File: src/rtl/mips_multi_ctrl.sv
// mips_multi_ctrl: multicycle MIPS main control FSM with memory ready handshake and timeout trap
module mips_multi_ctrl #(
  parameter int MEM_TIMEOUT = 255
) (
  input  logic       clk,
  input  logic       rst,
  input  logic [5:0] opcode,
  input  logic       zero,
  input  logic       mem_ready,
  output logic       pc_en,
  output logic       ir_en,
  output logic       mem_req,
  output logic       mem_we,
  output logic       iord,
  output logic       reg_we,
  output logic       regdst,
  output logic       memtoreg,
  output logic       alusrca,
  output logic [1:0] alusrcb,
  output logic [1:0] aluop,
  output logic [1:0] pcsrc,
  output logic       trap,
  output logic [3:0] state_o
);
  localparam int CW = MEM_TIMEOUT > 0 ? $clog2(MEM_TIMEOUT + 1) : 1;
  localparam logic [CW-1:0] LIM = CW'(MEM_TIMEOUT);
  typedef enum logic [3:0] {
    FETCH = 4'd0, DECODE, MEMADR, MEMRD, MEMWB, MEMWR, EXEC, ALUWB,
    BRANCH, ADDIEX, ADDIWB, JUMP, TRAP
  } state_t;
  typedef struct packed {
    logic       pc_en, ir_en, mem_req, mem_we, iord, reg_we, regdst, memtoreg, alusrca;
    logic [1:0] alusrcb, aluop, pcsrc;
    logic       trap;
  } ctl_t;
  state_t        state, state_n;
  ctl_t          c;
  logic [CW-1:0] cnt;
  logic          waiting, expired;
  assign waiting = state inside {FETCH, MEMRD, MEMWR};
  assign expired = MEM_TIMEOUT != 0 && waiting && !mem_ready && cnt == LIM;
  always_ff @(posedge clk)
    if (rst) begin
      state <= FETCH;
      cnt   <= '0;
    end else begin
      state <= state_n;
      cnt   <= state_n != state ? '0 : waiting && !mem_ready && cnt != '1 ? cnt + CW'(1) : cnt;
    end
  always_comb begin
    c       = '0;
    state_n = FETCH;
    case (state)
      FETCH: begin
        c.mem_req = 1'b1;
        c.alusrcb = 2'd1;
        c.pc_en   = mem_ready;
        c.ir_en   = mem_ready;
        state_n   = mem_ready ? DECODE : expired ? TRAP : FETCH;
      end
      DECODE: begin
        c.alusrcb = 2'd3;
        state_n   = opcode == 6'b100011 || opcode == 6'b101011 ? MEMADR :
                    opcode == 6'b000000 ? EXEC :
                    opcode == 6'b000100 ? BRANCH :
                    opcode == 6'b001000 ? ADDIEX :
                    opcode == 6'b000010 ? JUMP : TRAP;
      end
      MEMADR: begin
        c.alusrca = 1'b1;
        c.alusrcb = 2'd2;
        state_n   = opcode == 6'b100011 ? MEMRD : MEMWR;
      end
      MEMRD: begin
        c.mem_req = 1'b1;
        c.iord    = 1'b1;
        state_n   = mem_ready ? MEMWB : expired ? TRAP : MEMRD;
      end
      MEMWB: begin
        c.reg_we   = 1'b1;
        c.memtoreg = 1'b1;
      end
      MEMWR: begin
        c.mem_req = 1'b1;
        c.mem_we  = 1'b1;
        c.iord    = 1'b1;
        state_n   = mem_ready ? FETCH : expired ? TRAP : MEMWR;
      end
      EXEC: begin
        c.alusrca = 1'b1;
        c.aluop   = 2'd2;
        state_n   = ALUWB;
      end
      ALUWB: begin
        c.reg_we = 1'b1;
        c.regdst = 1'b1;
      end
      BRANCH: begin
        c.alusrca = 1'b1;
        c.aluop   = 2'd1;
        c.pcsrc   = 2'd1;
        c.pc_en   = zero;
      end
      ADDIEX: begin
        c.alusrca = 1'b1;
        c.alusrcb = 2'd2;
        state_n   = ADDIWB;
      end
      ADDIWB: c.reg_we = 1'b1;
      JUMP: begin
        c.pcsrc = 2'd2;
        c.pc_en = 1'b1;
      end
      TRAP: c.trap = 1'b1;
      default: ;
    endcase
  end
  assign {pc_en, ir_en, mem_req, mem_we, iord, reg_we, regdst, memtoreg, alusrca,
          alusrcb, aluop, pcsrc, trap} = rst ? '0 : c;
  assign state_o = rst ? 4'd0 : state;
endmodule

File: config.mk
export PLATFORM = ihp-sg13g2
export DESIGN_NAME = mips_multi_ctrl
export DESIGN_NICKNAME = d
export VERILOG_FILES = /design/src/rtl/mips_multi_ctrl.sv
export SDC_FILE = /design/constraint.sdc
export NUM_CORES = 1
export LEC_CHECK = 0
export BUFFER_PORTS_ARGS = -buffer_cell sg13g2_buf_2
export CAP_MARGIN = 15
export CORE_MARGIN = 25
export CORE_UTILIZATION = 35
export CTS_CLUSTER_SIZE = 8
export DETAILED_ROUTE_END_ITERATION = 10
export HOLD_SLACK_MARGIN = 0.12
export SETUP_SLACK_MARGIN = 0.5
export SYNTH_ARGS = -nofsm -noshare
export SYNTH_HDL_FRONTEND = slang
export SYNTH_SLANG_ARGS = --single-unit
File: constraint.sdc
create_clock -name clk -period 2.9 [get_ports clk]
set_input_delay 0.435 -clock clk [delete_from_list [all_inputs] [get_ports clk]]
set_output_delay 0.435 -clock clk [all_outputs]
set_load 0.01 [all_outputs]
==> results of run 1 <==
cell type report:
| class | count | area (um^2) | area share, % |
|---|---|---|---|
| multi-input cells | 117 | 1190 | 52.4 |
| flip-flops and latches | 12 | 588 | 25.9 |
| repair buffers | 38 | 328 | 14.5 |
| tie cells | 12 | 87.1 | 3.84 |
| clock buffers | 3 | 43.5 | 1.92 |
| inverters | 6 | 34.5 | 1.52 |
registers in the layout, indices dropped and copies added (netlist names):
signal	count
cnt	8
state	4
Yosys cell counts, drive strengths merged (6+ instances only):
cell    count  share of area [%]
nor2       16                6.0
dfrbpq     12                 31
nand2      11                4.2
o21ai      10                4.7
buf         9                5.5
and2        8                3.8
nor3        8                4.2
xnor2       8                6.0
nor4        7                4.0
a21oi       6                2.8
inv         6                1.8
nand2b      6                2.8
nor2b       6                3.4
power groups by stage:
| stage | registers (mW) | clock network [mW] | logic (mW) |
|---|---|---|---|
| after CTS | 0.235 | 0.0715 | 0.0761 |
| after global routing | 0.235 | 0.0756 | 0.0845 |
| after global placement | 0.238 | 0 | 0.0734 |
| final | 0.235 | 0.0682 | 0.0767 |
| after detailed placement | 0.238 | 0 | 0.0757 |
| after floorplan | 0.236 | 0 | 0.0543 |
routing by layer:
metal	part of all wire [%]	wire (um)
Metal5	0	0
Metal4	3.7	162
Metal3	46	2010
Metal2	51	2240
worst min path at each step:
| stage | depth (start not counted) | endpoint | from |
|---|---|---|---|
| after floorplan | 1 | cnt[0] | cnt[0] |
| after global placement | 1 | cnt[0] | cnt[0] |
| after detailed placement | 1 | cnt[0] | cnt[0] |
| after CTS | 1 | cnt[0] | cnt[0] |
| after global routing | 1 | cnt[0] | cnt[0] |
| final | 1 | cnt[0] | cnt[0] |
worst max-delay path, delay by kind of cell, from the launching register on:
kind	cells	cell delay (ns)
AO/OA/AOI/OAI	1	0.38
AND/OR/NAND/NOR	5	0.71
flip-flops	1	0.22
buffers and inverters	2	0.31
cell families after synthesis:
| group | synth area share, % |
|---|---|
| DFF | 30.6 |
| buffers and inverters | 7.26 |
| and+or+nand+nor | 42.7 |
| xor gates and xnor gates | 7.55 |
| muxes | 1.89 |
| other | 0.377 |
| AOI/OAI and AO/OA | 9.62 |
through the flow:
stage                     std cells  utilization, %
final                           188            43.0
after global routing            188            43.0
after CTS                       188            43.0
after detailed placement        185            42.2
after global placement          185            42.2
after floorplan                 156               -
==> reports/metrics.yaml, run 1 <==
outcome:
  outcome: "completed"
floorplan:
  die_h_um: 124
  taps: 0
  die-area_um2: 15400
  core_um2: 5270
  die-width_um: 124
  start_util_pct: 36.5
  rows: 19
  ios: 30
power:
  p_per_area_nw_per_um2: 167
  clock_power_share_pct: 17.9
  pwr-share-comb_pct: 20.2
  p_leak_nw: 196
  p_sw_share_pct: 20.4
  p_sw_uw: 77.7
  ir_drop_uv: 2430
  p_seq_share_pct: 61.9
  internal_power_uw: 302
  total_power_uw: 380
global_route:
  grt_use_metal3_pct: 5.72
  grt_pass1_wl_um: 6790
  grt.busiest_layer: "Metal2"
  grt_pass1_vias: 1135
  use_metal2_pct: 9.54
  gr-usage-all-layers_pct: 3.73
  grt-ovfl-total: 0
  grt_max_degree: 9
  grt_util_metal4_pct: 0.119
  antenna_found_initial: 0
synthesis:
  synthCells: 145
  synth_cell_types: 33
  synthesis.area_um2: 1920
  yosys_warnings: 1
  postSynthAreaPerCell_um2: 13.3
  yosysSeqAreaShare_pct: 30.6
  ys_ff_latch: 12
  synth_flop_cell: "dfrbpq_1"
timing:
  period_needed_ns: 1.75
  fmax_mhz: 573
  tns_ns: 0
  fanout_violations: 0
  tightest_slew_ns: 0.420
  hold_ws_ns: 0.316
  finalHoldViolCount: 0
  finClkSkew_ns: 0.00185
  fin_ws_ns: 1.15
  finalCritPeriodShare_pct: 60.2
  rsz0062_at_grt: "false"
  relSlewSlack_pct: 83.3
  setup_viol: 0
  finalMaxSlewViolations: 0
clock_network:
  cts_hold_buf: 0
  htree_levels: 1
  clockBufferDepth: 2
  cts_root_buf: "buf_4"
  clock-sinks: 12
  cts_made_buffers: 3
  cts_resized: 0
  clock_latency_ns: 0.17
  cts_setup_buffers: 0
  cts_tree: "built"
  path_clk_slew_ns: 0.04
critical_path:
  critPathLaunchType: "register"
  crit_path_max_fanout: 8
  rrSetupSlack_ns: 1.15
  worstSetupEndpoint: "cnt[0]"
  worst-setup-path-type: "register to register"
  cp-end-kind: "register"
  slowest_stage: "a221oi_1"
  crit_start: "state[0]"
  crit_arrival_ns: 1.79
  r2r_start: "state[0]"
  crit_chain: "buf_1 -> buf_1 -> nor2b_1 -> nand4_1 -> nand2_1 -> nand2_1 -> a221oi_1 -> nor2b_2"
  reg2reg_to: "cnt[0]"
  required_ns: 2.95
  r2r.worst_path.cells: 8
  crit_path_max_incr_delay_ns: 0.38
detailed_routing:
  via_count: 1166
  avgViaCountPerCell: 6.20
  drt_pre_antenna_iters: 4
  wl_per_cell_um: 23.5
  drt_iter0_drc: 42
  route.detailed.drc: 0
  routed_wl_um: 4420
  final_antenna_net_count: 0
placed_design:
  dpl.hpwl_um: 3780
  numPortBuffers: 29
  gp_congestion: 0.580
  placed_cell_area_um2: 2230
  post-place-ws_ns: 1.12
final_layout:
  area_growth_pct: 18.0
  drive_above_1_share_pct: 21.3
  n_fill_cell: 341
  layout.cells.most_common: "buf_2"
  final_cell_mix: "29 x buf_2, 16 x nor2_1, 12 x dfrbpq_1, 12 x tiehi, 11 x nand2_1"
  n_antenna_cell: 0
  nets: 200
  final_area_um2: 2270
run:
  cap_violations: 0
worst_hold_path:
  hp-class: "register to register"
Power figures use the tool's default switching activity.
==> inputs of run 2 (changes only) <==
ABC_AREA = 1   (was unset)
clock period = 1.6 ns   (was 2.9 ns; I/O delays follow)
==> run 2 against run 1 <==
Effect of this change: area after synthesis fell by 9.0%; sequential share of layout area fell by 5.3 points; routed wire length rose by 24%; cell area rose by 28%; critical endpoint is now cnt[4]; largest power group unchanged; highest routed layer is now Metal5.
==> reports/metrics.yaml, run 2 <==
outcome:
  outcome: "completed"
detailed_routing:
  wl_metal3_um: 1980
  routed_wl_um: 5470
  drt_iter0_drc: 174
  avgViaCountPerCell: 5.47
  route.detailed.drc: 0
  drt_pre_antenna_iters: 4
  wl_metal2_um: 3090
  final_antenna_net_count: 0
  wl_metal4_um: 388
  wl_per_cell_um: 21.0
  via_count: 1423
  maxUsedRoutingLayer: "Metal5"
power:
  p_leak_nw: 139
  p_per_area_nw_per_um2: 268
  ir_drop_uv: 3030
  total_power_uw: 779
floorplan:
  die_h_um: 121
  die-width_um: 121
  ios: 30
  taps: 0
  start_util_pct: 36.7
  core_um2: 4770
  die-area_um2: 14600
  rows: 18
timing:
  hold_ws_ns: 0.363
  tightest_slew_ns: 0.198
  fanout_violations: 0
  fmax_mhz: 703
  relSlewSlack_pct: 92.1
  setup_viol: 0
  finClkSkew_ns: 0.00302
  tns_ns: 0
  finalCritPeriodShare_pct: 88.9
  finalHoldViolCount: 0
  rsz0062_at_grt: "true"
  period_needed_ns: 1.42
  finalMaxSlewViolations: 0
critical_path:
  r2r.worst_path.cells: 11
  required_ns: 1.64
  worst-setup-path-type: "register to register"
  critPathLaunchType: "register"
  reg2reg_to: "cnt[4]"
  crit_start: "cnt[1]"
  cp-end-kind: "register"
  r2r_start: "cnt[1]"
  worstSetupEndpoint: "cnt[4]"
  cp_common_cell: "nand3_1"
  crit_arrival_ns: 1.47
  crit_chain: "nand3_1 -> nor2_2 -> nand3_1 -> nor2_2 -> nand3_1 -> nand3_1 -> nand3_1 -> nand2_2 -> nand2_2 -> buf_8 -> nor3_2"
  rrSetupSlack_ns: 0.18
  path_depth: 11
  crit_path_max_fanout: 5
  cp_num_buf_inv: 1
  crit_family: "simple AND/OR/NAND/NOR gates"
  slowest_stage: "dfrbpq_2"
  crit_path_max_incr_delay_ns: 0.19
placed_design:
  gp_congestion: 0.519
  numPortBuffers: 29
  dpl.hpwl_um: 3540
clock_network:
  cts_root_buf: "buf_4"
  clock_latency_ns: 0.17
  htree_levels: 1
  cts_made_buffers: 3
  clockBufferDepth: 2
  cts_tree: "built"
  path_clk_slew_ns: 0.04
  clock-sinks: 12
synthesis:
  synth_area_leader_cell: "dfrbpq_1"
  synth_area_leaders: "dfrbpq_1 34%, nand2_1 9.9%, nor2_1 9.9%"
  yosysSeqAreaShare_pct: 33.6
  synth_flop_cell: "dfrbpq_1"
  synth_top_area_share_pct: 33.6
  synthCells: 154
  yosys-top-cells-count: "24 x nand2_1, 24 x nor2_1, 22 x inv_1, 16 x nor3_1, 15 x nand3_1"
  postSynthAreaPerCell_um2: 11.4
  ys_ff_latch: 12
  synth_cell_types: 20
  yosys_warnings: 1
  synthesis.area_um2: 1750
final_layout:
  largest_reg_flops: 8
  layout.cells.most_common: "buf_1"
  nets: 272
  largest-register: "cnt"
  area_growth_pct: 66.2
  final_cell_mix: "54 x buf_1, 35 x buf_2, 18 x inv_1"
  n_antenna_cell: 0
  top_regs: "cnt x8, state x4"
  drive_above_1_share_pct: 37.7
global_route:
  grt_max_degree: 9
  gr-usage-all-layers_pct: 4.93
  grt-ovfl-total: 0
  antenna_found_initial: 0
  grt_pass1_wl_um: 8220
  grt_pass1_vias: 1352
worst_hold_path:
  hp-class: "register to register"
run:
  cap_violations: 0
[run 2: changes by cell type in the layout (fill, tap and decap cells not counted), moves of 6 or more]
cell,delta
buf_1,+45
buf_2,+6
o21ai_1,-8
nor2_2,+14
and2_1,-7
dfrbpq_2,+6
nand2_2,+12
inv_1,+13
dfrbpq_1,-6
nor3_2,+9
nor4_1,-7
nand3_1,+10
[run 2: worst reg2reg max path: stages, from the launching register on]
cell and delay, ns:
dfrbpq_2 0.19, nand3_1 0.12, nor2_2 0.08, nand3_1 0.14
nor2_2 0.08, nand3_1 0.12, nand3_1 0.11, nand3_1 0.12
nand2_2 0.05, nand2_2 0.08, buf_8 0.10, nor3_2 0.09
[run 2: final cells by class]
| type | count | area (um^2) |
|---|---|---|
| sequential | 12 | 599 |
| clock buffer | 3 | 43.5 |
| tie | 12 | 87.1 |
| fill | 239 | 1860 |
| multi-input combinational | 115 | 1210 |
| timing repair buffer | 95 | 833 |
| inverter | 23 | 138 |
[run 2: how the worst min path moves through the flow]
| stage | startpoint | end | slack (ns) | depth (start not counted) |
|---|---|---|---|---|
| finish | cnt[4] | cnt[4] | 0.36 | 2 |
| global route | cnt[4] | cnt[4] | 0.39 | 2 |
| CTS | cnt[0] | cnt[0] | 0.36 | 2 |
| detailed placement | cnt[0] | cnt[0] | 0.27 | 1 |
| global placement | cnt[0] | cnt[0] | 0.27 | 1 |
| floorplan | cnt[0] | cnt[0] | 0.26 | 1 |
[run 2: timing repair]
item / CTS / global route
resized for setup: 35 / 27
hold buffers: 0 / 0
gates cloned: 0 / 0
endpoints found under the setup margin: 28 / 29
setup buffers: 45 / 16
pin swaps: 10 / 19
[run 2: power by group]
| part | internal, mW | switching [mW] |
|---|---|---|
| clock network | 0.0690 | 0.0609 |
| logic | 0.0979 | 0.120 |
| registers | 0.423 | 0.00767 |
[run 2: logic make-up after synthesis]
family	share of synthesized area, %
AOI/OAI and AO/OA	7.25
xor gates and xnor gates	5.80
buffers and inverters	8.50
DFF	33.6
other	0.415
and+or+nand+nor	44.5
[run 2: per-layer routing]
metal,vias up,track usage [%]
Metal5,-,0
Metal1,708,-
Metal2,632,13.9
Metal4,2,0
Metal3,81,6.74
[run 2: metrics by stage]
stage               instances  util (%)  setup WS [ns]  cell area (um^2)
floorplan                 165         -          0.308              1840
global placement          196      44.4         0.0360              2120
detailed placement        196      44.4         0.0172              2120
CTS                       244      56.0          0.280              2670
global route              260      61.0         0.0695              2910
finish                    260      61.0          0.178              2910
==> inputs of run 3 (changes only) <==
ABC_AREA = unset   (was 1)
==> run 3 against run 2 <==
Effect of this change: clock power down 3%; combinational power down 24%; routed wire length down 13%; highest routed layer is now Metal4.
==> reports/metrics.yaml, run 3 (same netlist as run 1, synthesis figures left out) <==
outcome:
  outcome: "completed"
critical_path:
  cp-end-kind: "register"
  worst-setup-path-type: "register to register"
  crit_path_max_fanout: 8
  critPathLaunchType: "register"
  required_ns: 1.65
  crit_arrival_ns: 1.31
detailed_routing:
  routed_wl_um: 4760
  drt_iter0_drc: 222
  via_count: 1244
  avgViaCountPerCell: 5.95
  final_antenna_net_count: 0
  route.detailed.drc: 0
  drt_pre_antenna_iters: 4
  wl_per_cell_um: 22.8
worst_hold_path:
  hp-class: "register to register"
final_layout:
  register_area_um2: 597
  n_fill_cell: 326
  layout.cells.most_common: "buf_2"
  multiInputGateArea_um2: 1280
  n_antenna_cell: 0
  nets: 221
  area_growth_pct: 35.4
  top_regs: "cnt x8, state x4"
  largest_reg_flops: 8
  largest-register: "cnt"
  final_cell_mix: "32 x buf_2, 22 x buf_1, 13 x nor2_1"
  drive_above_1_share_pct: 33.5
timing:
  rsz0062_at_grt: "true"
  fmax_mhz: 794
  finClkSkew_ns: 0.00140
  relSlewSlack_pct: 91.7
  hold_ws_ns: 0.278
  tightest_slew_ns: 0.209
  finalMaxSlewViolations: 0
  finalHoldViolCount: 0
  setup_viol: 0
  tns_ns: 0
  finalCritPeriodShare_pct: 78.7
  fanout_violations: 0
  period_needed_ns: 1.26
global_route:
  grt_pass1_wl_um: 7330
  antenna_found_initial: 0
  grt_max_degree: 9
  grt-ovfl-total: 0
  gr-usage-all-layers_pct: 4.03
  grt_pass1_vias: 1173
floorplan:
  core_um2: 5270
  taps: 0
  ios: 30
  die-area_um2: 15400
  die_h_um: 124
  start_util_pct: 36.5
  die-width_um: 124
  rows: 19
clock_network:
  htree_levels: 1
  clock-sinks: 12
  clockBufferDepth: 2
  clock_latency_ns: 0.17
  path_clk_slew_ns: 0.04
  cts_made_buffers: 3
  cts_root_buf: "buf_4"
  cts_tree: "built"
power:
  ir_drop_uv: 3180
  p_leak_nw: 180
  p_per_area_nw_per_um2: 278
run:
  cap_violations: 0
placed_design:
  dpl.hpwl_um: 3810
  gp_congestion: 0.591
  numPortBuffers: 29
run 3: metrics by stage:
step	cells	area [um^2]	setup slack (ns)	power, mW	util [%]
global placement	188	2250	0.179	0.567	42.6
floorplan	156	2000	0.394	0.526	-
global route	209	2600	0.233	0.756	49.4
finish	209	2600	0.341	0.724	49.4
CTS	202	2490	0.358	0.713	47.2
detailed placement	188	2250	0.135	0.570	42.6
run 3: layout make-up:
type | count | area share (%)
Tie cell | 12 | 3.34
Clock buffer | 3 | 1.67
Multi-Input combinational cell | 117 | 49.1
Inverter | 6 | 1.46
Timing Repair Buffer | 59 | 21.5
Sequential cell | 12 | 22.9
run 3: worst paths after layout:
| check | cells past startpoint | start | endpoint | slack [ns] |
|---|---|---|---|---|
| setup reg to reg | 6 | state[1] | cnt[5] | 0.34 |
| hold reg to reg | 1 | cnt[0] | cnt[0] | 0.28 |
| setup / recovery | 6 | state[1] | cnt[5] | 0.34 |
| hold / removal | 1 | cnt[0] | cnt[0] | 0.28 |
run 3: where the power goes:
group	switching, mW	internal [mW]	total, mW
combinational	0.0850	0.0814	0.166
sequential	0.0111	0.421	0.432
clock	0.0568	0.0688	0.126
run 3: timing repair:
item	4_1_cts	5_1_grt
resized for setup	24	12
hold buffers	0	0
setup buffers	11	7
pin swaps	2	10
setup endpoints to repair	25	24
run 3: layer usage:
layer / share of wire (%) / wire, um / track usage (%)
Metal5: 0 / 0 / 0
Metal4: 2.3 / 110 / 0
Metal3: 45 / 2130 / 6.40
Metal2: 53 / 2520 / 10.1
run 3: critical path, cell delays in order (launching register included):
cell and delay (ns):
dfrbpq_2 0.24, buf_4 0.14, xnor2_1 0.11, or4_2 0.26, a221oi_1 0.14, buf_2 0.15, nor2b_2 0.11
